**src/rtl/mux_rr_n.sv**
```systemverilog
// Purpose: N-channel registered mux with per-channel valid/ready; the source is picked by sel (MODE=0) or round-robin (MODE=1).
// Latency: 1 cycle from input handshake to out_valid; sustains 1 word/cycle, and a draining word is replaced on the same edge.
// Backpressure: while out_valid & !out_ready the output holds and every in_ready is 0; out_ready reaches in_ready combinationally.
//
// Ports:
//   clk, rst_n            rising-edge clock, asynchronous active-low reset
//   in_data/in_valid      channel i word at in_data[i*WIDTH +: WIDTH], qualified by in_valid[i]
//   in_ready              one-hot (or zero) accept strobe back to the granted channel
//   sel                   channel index in MODE=0, ignored in MODE=1
//   out_data/out_chan     registered word and its source channel index
//   out_valid/out_ready   output handshake
module mux_rr_n #(
  parameter int WIDTH = 8,
  parameter int N     = 4,
  parameter int MODE  = 0,
  localparam int CW   = $clog2(N)
) (
  input  logic                 clk,
  input  logic                 rst_n,
  input  logic [N*WIDTH-1:0]   in_data,
  input  logic [N-1:0]         in_valid,
  output logic [N-1:0]         in_ready,
  input  logic [CW-1:0]        sel,
  output logic [WIDTH-1:0]     out_data,
  output logic [CW-1:0]        out_chan,
  output logic                 out_valid,
  input  logic                 out_ready
);

  logic [WIDTH-1:0] out_data_q, out_data_d;
  logic [CW-1:0]    out_chan_q, out_chan_d;
  logic             out_valid_q, out_valid_d;
  logic [CW-1:0]    ptr_q, ptr_d;

  logic [N-1:0]     grant;
  logic [CW-1:0]    gnt_idx;
  logic             gnt_any;
  logic             load;
  logic             xfer;

  // Output register can take a word when it is empty or draining this cycle.
  // Gating with rst_n keeps in_ready quiet while reset is held.
  assign load     = (!out_valid_q || out_ready) && rst_n;
  assign in_ready = grant & {N{load}};
  assign xfer     = gnt_any && load;

  // Grant selection. In round-robin mode the scan starts at ptr and wraps at
  // N (not 2^CW), so a non-power-of-two N never yields an index >= N.
  always_comb begin
    int            idx;
    logic [CW-1:0] idx_c;
    grant   = '0;
    gnt_idx = '0;
    gnt_any = 1'b0;
    idx     = 0;
    idx_c   = '0;
    if (MODE == 0) begin
      if (int'(sel) < N) begin
        if (in_valid[sel]) begin
          grant[sel] = 1'b1;
          gnt_idx    = sel;
          gnt_any    = 1'b1;
        end
      end
    end else begin
      for (int k = 0; k < N; k++) begin
        idx = int'(ptr_q) + k;
        if (idx >= N) idx = idx - N;
        idx_c = CW'(idx);
        if (!gnt_any && in_valid[idx_c]) begin
          grant[idx_c] = 1'b1;
          gnt_idx      = idx_c;
          gnt_any      = 1'b1;
        end
      end
    end
  end

  always_comb begin
    out_data_d  = out_data_q;
    out_chan_d  = out_chan_q;
    out_valid_d = out_valid_q;
    ptr_d       = ptr_q;
    if (xfer) begin
      out_data_d  = in_data[gnt_idx*WIDTH +: WIDTH];
      out_chan_d  = gnt_idx;
      out_valid_d = 1'b1;
      if (MODE != 0) begin
        ptr_d = (gnt_idx == CW'(N - 1)) ? '0 : gnt_idx + CW'(1);
      end
    end else if (out_ready) begin
      // Drained with nothing to replace it: data/chan keep their last value.
      out_valid_d = 1'b0;
    end
  end

  always_ff @(posedge clk or negedge rst_n) begin
    if (!rst_n) begin
      out_data_q  <= '0;
      out_chan_q  <= '0;
      out_valid_q <= 1'b0;
      ptr_q       <= '0;
    end else begin
      out_data_q  <= out_data_d;
      out_chan_q  <= out_chan_d;
      out_valid_q <= out_valid_d;
      ptr_q       <= ptr_d;
    end
  end

  assign out_data  = out_data_q;
  assign out_chan  = out_chan_q;
  assign out_valid = out_valid_q;

endmodule

```
**config.mk**
```make
export PLATFORM = ihp-sg13g2
export DESIGN_NAME = mux_rr_n
export DESIGN_NICKNAME = d
export VERILOG_FILES = /design/src/rtl/mux_rr_n.sv
export SDC_FILE = /design/constraint.sdc
export NUM_CORES = 1
export LEC_CHECK = 0
export ABC_AREA = 1
export BUFFER_PORTS_ARGS = -buffer_cell sg13g2_buf_2
export CORE_UTILIZATION = 30
export DETAILED_ROUTE_END_ITERATION = 16
export PLACE_DENSITY = 0.67
export SYNTH_ARGS = -nofsm -noshare
export SYNTH_HDL_FRONTEND = slang
export SYNTH_SLANG_ARGS = --single-unit
export TNS_END_PERCENT = 50
```
**constraint.sdc**
```tcl
create_clock -name clk -period 1.05 [get_ports clk]
set_input_delay 0 -clock clk [delete_from_list [all_inputs] [get_ports clk]]
set_output_delay 0 -clock clk [all_outputs]
set_load 0.02 [all_outputs]
```
==> results of run 1 <==
[flip-flops by register name, indices dropped and copies added (netlist names)]
name and cells:
out_data 8, out_chan 2, out_valid 1
[critical path, delay by kind of cell, from the launching register on]
kind,cells,cell delay [ns]
compound gates,1,0.11
flops,1,0.18
simple gates,3,0.24
buf+inv,3,0.26
[where the power goes]
group | switching (uW) | internal [uW]
combinational | 204 | 177
clock | 93.3 | 108
sequential | 29.3 | 692
total | 326 | 977
[kinds of logic after synthesis]
group,Yosys count
simple gates,95
buf+inv,15
compound gates,3
flops,11
[cell usage in the layout, fill, tap and decap left out, types with 2 or more instances in the layout]
cell type,n
buf_1,13
buf_2,55
buf_4,3
buf_8,2
dfrbpq_1,11
inv_1,10
inv_2,2
nand2_1,43
nand2_2,9
nand2b_1,5
nand2b_2,2
nand3_1,23
nor2_1,4
nor2_2,2
nor2b_1,4
nor3_2,2
[layout make-up]
class                      instances  area share (%)
clock buffer                       3            2.03
clock inverter                     1           0.253
inverter                          11            2.95
multi-input combinational         98            39.9
sequential                        11            25.1
timing repair buffer              70            29.8
[per-layer routing]
metal	vias to the layer above	part of all wire (%)
Metal1	537	-
Metal2	399	53
Metal5	-	0
Metal3	14	45
Metal4	0	2.6
[repair_timing]
| item | in CTS | in global routing |
|---|---|---|
| setup buffers | 0 | 4 |
| hold buffers | 0 | 0 |
| pin swaps | 0 | 1 |
| resized for setup | 1 | 1 |
| endpoints found under the setup margin | 3 | 10 |
[metrics by stage]
step,hold WS [ns],utilization [%],area (um^2),power [uW]
2_1_floorplan,0.0603,-,1520,932
3_3_place_gp,0.230,42.8,2060,1110
3_5_place_dp,0.231,42.8,2060,1110
4_1_cts,0.0514,43.7,2100,1310
5_1_grt,0.0682,44.8,2150,1380
6_report,0.0524,44.8,2150,1300
[path summary, 6_finish.rpt]
path,slack [ns],cells after the start,end
hold / removal,0.05,3,out_valid
setup reg to reg,0.12,8,out_data[3]
setup / recovery,0.10,7,in_ready[2]
min in group asynchronous,0.22,2,out_data[7]
max in group asynchronous,0.61,3,out_data[3]
hold reg to reg,0.31,2,out_chan[0]
==> results.cfg, run 1 <==
[run_status]
status = completed

[yosys]
synth.area.mux_share_pct = 0
synth_comb_area_leader = simple AND/OR/NAND/NOR gates
seq_area_frac_synth_pct = 35.4
synth_fp_nets = 165
synth_top_area_share_pct = 35.4
ys_warn_count = 1
synthTopCellsByArea = dfrbpq_1 (35%), nand2_1 (21%), nand3_1 (14%), nand2_2 (6.4%), inv_1 (3.6%)
yosysUniqueCellTypes = 18
synth_ff_type = dfrbpq_1
synth_top_area_cell = dfrbpq_1
synth_common_cells = nand2_1 (43), nand3_1 (23), dfrbpq_1 (11), inv_1 (10), nand2_2 (9)
synth_simple_gate_area_share_pct = 54.0
synth_compound_area_share_pct = 2.03
synth_xor_area_share_pct = 0
yosysMostFrequentCell = nand2_1
synthCells = 124
syn_area_per_cell_um2 = 12.3
syn-cell-area_um2 = 1520
ys_ff_latch = 11

[global_route]
grt_max_degree = 9
top_usage_layer = Metal2
antenna_found_initial = 0
grt_pass1_wl_mm = 6.26
track_usage_pct = 5.23
metal4_usage_pct = 0.480
grt_use_metal3_pct = 8.41
grt_overflow = 0
grtUsagemetal2_pct = 12.6
grt_pass1_vias = 996

[finish]
fin_nets = 236
fin_cells = 194
layout-drive-gt1-share_pct = 40.2
regArea_um2 = 539
multi_input_area_um2 = 858
syn_to_final_growth_pct = 41.2
fillers = 327
diodes = 0

[floorplan]
io_pins = 56
die-area_um2 = 11300
core-area_um2 = 4800
rows = 18
n_tap_cell = 0
die_y_um = 106
start_util_pct = 31.7
die_width_um = 106

[placed_design]
dp_hpwl_mm = 3.43
gp_congestion = 0.553
place_inst = 187
port_buffers = 55
place_ws_ns = 0.0801

[route]
drt_pass1_iterations = 4
ant_nets = 0
drt-wirelength-per-cell_um = 21.1
wl_metal2_mm = 2.16
metal3_length_mm = 1.83
via_per_inst = 4.90
drt_iter0_markers = 24
vias = 950
wl_mm = 4.09
wl_metal4_um = 105
drc = 0

[timing]
drv_fanout = 0
slew_headroom_pct = 93.2
hold_viol = 0
setup_violations = 0
tightest_slew_ns = 0.170
worst_slack_ns = 0.100
skew_ns = 0.00121
max_freq_ghz = 1.05
min_period_over_period_pct = 90.5
maxSlewViolCount = 0
period_needed_ns = 0.950
setup_tns_ns = 0

[clock_network]
cts_root_buffer = buf_4
clock_latency_ns = 0.17
clk_path_buf_depth = 2
cts_tree = built
cts_buffers = 3
cts_htree_levels = 1
cts.sinks = 11
clk_pin_slew_ns = 0.04

[hold_path]
worstHoldStart = out_ready
hold_path_class = in2reg

[setup_path]
worstPathMaxFanout = 5
critPathLaunch = out_valid
critical_path_required_ns = 1.05
crit_path_start_kind = flip-flop
slowest_stage = dfrbpq_1
critical_path.cell_chain = nand2b_1, nand2_1, a21oi_2, inv_2, buf_1, nor2_1, buf_2
r2r-start = out_valid
slowest_delay_ns = 0.18
critical_path_class = reg2out
endpoint_kind = output port
arrival_ns = 0.95

[pwr]
power_density_nw_per_um2 = 606
peakVddDrop_mv = 6.99
leakagePower_uw = 0.174

[flow_run]
drv_cap = 0
(Power assumes the default switching activity.)
==> run 2, diff against run 1 <==
--- a/config.mk
+++ b/config.mk
@@ -10,5 +10,4 @@
 export CORE_UTILIZATION = 30
 export DETAILED_ROUTE_END_ITERATION = 16
-export PLACE_DENSITY = 0.67
 export SYNTH_ARGS = -nofsm -noshare
 export SYNTH_HDL_FRONTEND = slang
==> constraint.sdc (replaced) <==
create_clock -name clk -period 1.05 [get_ports clk]
set_input_delay 0.2625 -clock clk [delete_from_list [all_inputs] [get_ports clk]]
set_output_delay 0.2625 -clock clk [all_outputs]
set_load 0.02 [all_outputs]
==> run 2 against run 1 <==
  * The run now ends with negative setup slack unresolved
  * Global-route usage up 0.87 points
  * Clock skew about the same
  * Sequential share of layout area down 4.7 points
  * Non-clock buffer count up 28
  * Sequential cell count unchanged
  * Via count up 19%
  * Clock power about the same
  * Critical path depth up 2
  * Routed wire length up 20%
==> results.cfg, run 2 (synthesized netlist as in run 1, its figures left out) <==
[run_status]
status = finished with violations
violations = negative setup slack

[setup_path]
critPathLaunch = sel[0]
arrival_ns = 0.86
slowest_stage = buf_2
regToRegSetupSlack_ns = 0.04
critical_path_class = in2out
path_depth = 9
crit_family = buffers and inverters
r2r_cells = 10
path_buf_inv = 4
r2r_end = out_chan[0]
crit_path_start_kind = input port
critical_path.cell_chain = buf_16, inv_4, nand2_2, nor2b_2, nor2_2, a21oi_2, inv_4, nor3_2, buf_2
cp_common_cell = inv_4
r2r-start = out_valid
slowest_delay_ns = 0.12
endpoint_kind = output port
worstPathMaxFanout = 6
critical_path_required_ns = 0.79
critPathCapture = in_ready[0]

[pwr]
power_density_nw_per_um2 = 533
seqPwrFrac_pct = 51.4
combinationalPowerShare_pct = 34.2
leakagePower_uw = 0.161
pwr-share-clk_pct = 14.4
power.switching_uw = 363
swShare_pct = 25.8
peakVddDrop_mv = 3.64
intPower_uw = 1040

[placed_design]
gp_congestion = 0.519
place_ws_ns = -0.192
place_inst = 202
dp_hpwl_mm = 3.78
port_buffers = 55

[route]
ant_nets = 0
drt_iter0_markers = 47
vias = 1131
drc = 0
wl_mm = 4.90
drt_pass1_iterations = 4
drt-wirelength-per-cell_um = 22.1
via_per_inst = 5.09

[global_route]
grt_pass1_wl_mm = 7.48
grt_max_degree = 9
grt_overflow = 0
grt_pass1_vias = 1145
track_usage_pct = 6.10
antenna_found_initial = 0

[clock_network]
cts_buffers = 3
cts_tree = built
ctsHoldBuffers = 0
cts_root_buffer = buf_4
clock_latency_ns = 0.17
clk_pin_slew_ns = 0.04
cts_htree_levels = 1
clk_path_buf_depth = 2
cts.sinks = 11

[floorplan]
start_util_pct = 31.7
core-area_um2 = 4800
rows = 18
die_width_um = 106
die_y_um = 106
io_pins = 56
n_tap_cell = 0
die-area_um2 = 11300

[timing]
drv_fanout = 0
min_period_over_period_pct = 107
max_freq_ghz = 0.891
grt_setup_unrepaired = yes
worst_slack_ns = -0.0728
maxSlewViolCount = 0
slew_headroom_pct = 90.9
period_needed_ns = 1.12
setup_violations = 4
setup_tns_ns = -0.215
skew_ns = 0.000967
hold_viol = 0
tightest_slew_ns = 0.229

[finish]
diodes = 0
largest_reg_flops = 8
syn_to_final_growth_pct = 73.7
fin_nets = 264
layout_commonest_cell = buf_2
final_cell_mix = buf_2 (59), nand2_1 (39), buf_1 (29), nand3_1 (23), nand2_2 (13)
fin_util_pct = 55.1
fin_cells = 222
layout-drive-gt1-share_pct = 47.7

[hold_path]
hold_path_class = reg2reg

[flow_run]
drv_cap = 0
[run 2: worst min path at each step]
stage                 from           to  slack [ns]  cells after the start
2_1_floorplan  out_chan[0]  out_chan[0]        0.34                      2
6_report       out_chan[1]  out_chan[1]        0.32                      1
4_1_cts        out_chan[0]  out_chan[0]        0.32                      2
5_1_grt        out_data[3]  out_data[3]        0.34                      2
3_3_place_gp   out_chan[0]  out_chan[0]        0.30                      2
3_5_place_dp   out_chan[0]  out_chan[0]        0.31                      2
[run 2: timing repair]
action	in CTS	in global routing
endpoints found under the hold margin	0	0
pin swaps	17	6
setup buffers	17	3
setup endpoints to repair	4	14
gates resized for setup	17	18
[run 2: final cells by class]
cell class,instances,area (um^2)
flip-flops and latches,11,539
clock buffers,3,43.5
multi-input cells,98,911
clock inverters,1,5.44
fillers,257,2160
inverters,11,98.0
repair buffers,98,1050
[run 2: through the flow]
step	cell area (um^2)	power, uW	hold WS (ns)
after floorplan	1580	943	0.339
after global placement	2240	1130	0.296
after detailed placement	2240	1140	0.310
after CTS	2500	1370	0.324
after global routing	2640	1480	0.340
final	2640	1410	0.320
[run 2: routing by layer]
layer | track usage, % | routed length [um]
Metal2 | 16.9 | 2880
Metal3 | 8.37 | 1890
Metal4 | 0.262 | 129
Metal5 | 0 | 0
[run 2: worst reg2reg max path, stage by stage (launching register included)]
cell and delay, ns:
dfrbpq_1 0.18, nand2b_1 0.07, nand2_2 0.08, a21oi_2 0.10, buf_1 0.09, buf_1 0.06, buf_1 0.06, buf_1 0.07
buf_2 0.09, nor2_2 0.04, a21oi_2 0.05
[run 2: power groups by stage]
stage	clock network [uW]	registers, uW	logic, uW
6_report	203	724	481
5_1_grt	228	730	523
4_1_cts	210	724	441
3_5_place_dp	0	730	408
3_3_place_gp	0	728	404
2_1_floorplan	0	783	160
==> run 3, diff against run 2 <==
- CORE_ASPECT_RATIO: unset -> 1.2
- RECOVER_POWER: unset -> 50
==> run 3 against run 2 <==
  * Die area rose by 0.18%
  * Sequential share of layout area rose by 1.1 points
  * First-iteration DRC count rose by 34%
  * Fmax fell by 1.6%
  * Critical endpoint unchanged
  * Non-clock buffer count fell by 8
  * Hold slack improved by 0.00084 ns
  * Clock skew rose by 0.00065 ns
  * The run still ends with negative setup slack unresolved
  * Combinational power fell by 6.9%
  * Count of clock-buffer cells in the layout did not move
==> results.cfg, run 3 (synthesized netlist as in run 1, its figures left out) <==
[pwr]
power_density_nw_per_um2 = 546
leakagePower_uw = 0.162
peakVddDrop_mv = 7.47
power_uw = 1370

[setup_path]
critical_path_required_ns = 0.79
crit_family = buffers and inverters
r2r-start = out_valid
arrival_ns = 0.88
regToRegSetupSlack_ns = 0.13
r2r_cells = 8
r2r_end = out_data[3]
worstPathMaxFanout = 5
slowest_stage = buf_2
critical_path_class = in2out
slowest_delay_ns = 0.14
crit_path_start_kind = input port
endpoint_kind = output port
critical_path.cell_chain = buf_16, inv_8, nand2_2, nor2b_2, nor2_2, a21oi_2, inv_4, nor3_2, buf_2
path_buf_inv = 4

[route]
vias = 1072
drt_iter0_markers = 63
drc = 0
via_per_inst = 5.01
drt-wirelength-per-cell_um = 21.8
wl_mm = 4.67
ant_nets = 0
drt_pass1_iterations = 4

[finish]
fin_nets = 256
layout_commonest_cell = buf_2
syn_to_final_growth_pct = 64.8
final_cell_mix = buf_2 (59), nand2_1 (28), buf_1 (26), nand2_2 (24), nand3_1 (23)
diodes = 0
layout-drive-gt1-share_pct = 51.4
largest_reg_flops = 8

[timing]
period_needed_ns = 1.14
slew_headroom_pct = 91.7
hold_viol = 0
maxSlewViolCount = 0
worst_slack_ns = -0.0909
min_period_over_period_pct = 109
max_freq_ghz = 0.876
setup_violations = 6
tightest_slew_ns = 0.208
drv_fanout = 0
skew_ns = 0.00162
setup_tns_ns = -0.161
grt_setup_unrepaired = yes

[clock_network]
clk_pin_slew_ns = 0.04
cts_htree_levels = 1
cts_root_buffer = buf_4
clock_latency_ns = 0.17
cts_tree = built
ctsHoldBuffers = 0
cts.sinks = 11
clk_path_buf_depth = 2
cts_buffers = 3

[floorplan]
die-area_um2 = 11300
io_pins = 56
n_tap_cell = 0
core-area_um2 = 4860
start_util_pct = 31.3
die_y_um = 113
rows = 20
die_width_um = 100

[hold_path]
worstHoldStart = out_chan[0]
hold_path_class = reg2reg
holdPathStages = 2
whs_endpoint = out_chan[0]

[placed_design]
port_buffers = 55
dp_hpwl_mm = 4.00
gp_congestion = 0.556

[run_status]
violations = negative setup slack
status = finished with violations

[flow_run]
drv_cap = 0

[global_route]
grt_pass1_wl_mm = 7.32
grt_overflow = 0
grt_pass1_vias = 1134
track_usage_pct = 5.98
antenna_found_initial = 0
grt_max_degree = 9
run 3: cell count changes in the layout (fill, tap and decap cells not counted), moves of 3 or more:
| cell | before | now |
|---|---|---|
| nand2_2 | 13 | 24 |
| buf_8 | 7 | 3 |
| buf_1 | 29 | 26 |
| nand2_1 | 39 | 28 |
run 3: power breakdown:
group | internal, uW | switching (uW)
sequential | 693 | 33.6
clock | 108 | 88.0
combinational | 219 | 228
run 3: how the worst max path moves through the flow:
stage	depth (start not counted)	from	slack [ns]	end
finish	9	sel[1]	-0.09	in_ready[0]
global route	6	out_valid	-0.14	in_ready[0]
CTS	9	sel[0]	-0.09	in_ready[0]
detailed placement	13	sel[0]	-0.20	out_data[1]
global placement	9	sel[1]	-0.13	in_ready[0]
floorplan	7	sel[0]	-0.1	in_ready[0]
run 3: metrics by stage:
stage	hold WS (ns)	utilization, %	setup WS, ns	instance area (um^2)	cells
3_5_place_dp	0.316	44.9	-0.198	2180	200
2_1_floorplan	0.339	-	-0.0958	1580	124
5_1_grt	0.349	51.6	-0.141	2510	214
3_3_place_gp	0.305	44.9	-0.128	2180	200
6_report	0.321	51.6	-0.0909	2510	214
4_1_cts	0.329	48.8	-0.0942	2370	211
run 3: worst register-to-register path, stage by stage, from the launching register on:
cell and delay (ns):
dfrbpq_1 0.18, nand2b_1 0.07, nand2_2 0.07, a21oi_2 0.10
inv_4 0.06, buf_2 0.13, buf_1 0.10, nand2_1 0.04
nand3_1 0.07
run 3: layer usage:
metal   GRT usage (%)  vias up  wire, um
Metal1              -      582         -
Metal2           16.5      473      2760
Metal3           8.32       15      1860
Metal4              0        2        41
Metal5              0        -         2
run 3: cell type report:
class / instances / area, um^2
Clock buffer: 3 / 43.5
Inverter: 11 / 94.3
Multi-Input combinational cell: 98 / 942
Timing Repair Buffer: 90 / 885
Sequential cell: 11 / 539
Fill cell: 309 / 2350
Clock inverter: 1 / 5.44
run 3: repair_timing:
action                                 CTS  global route
gates resized for setup                 17            23
setup endpoints to repair                7            14
endpoints found under the hold margin    0             0
pin swaps                                6            12
setup buffers                            7             7
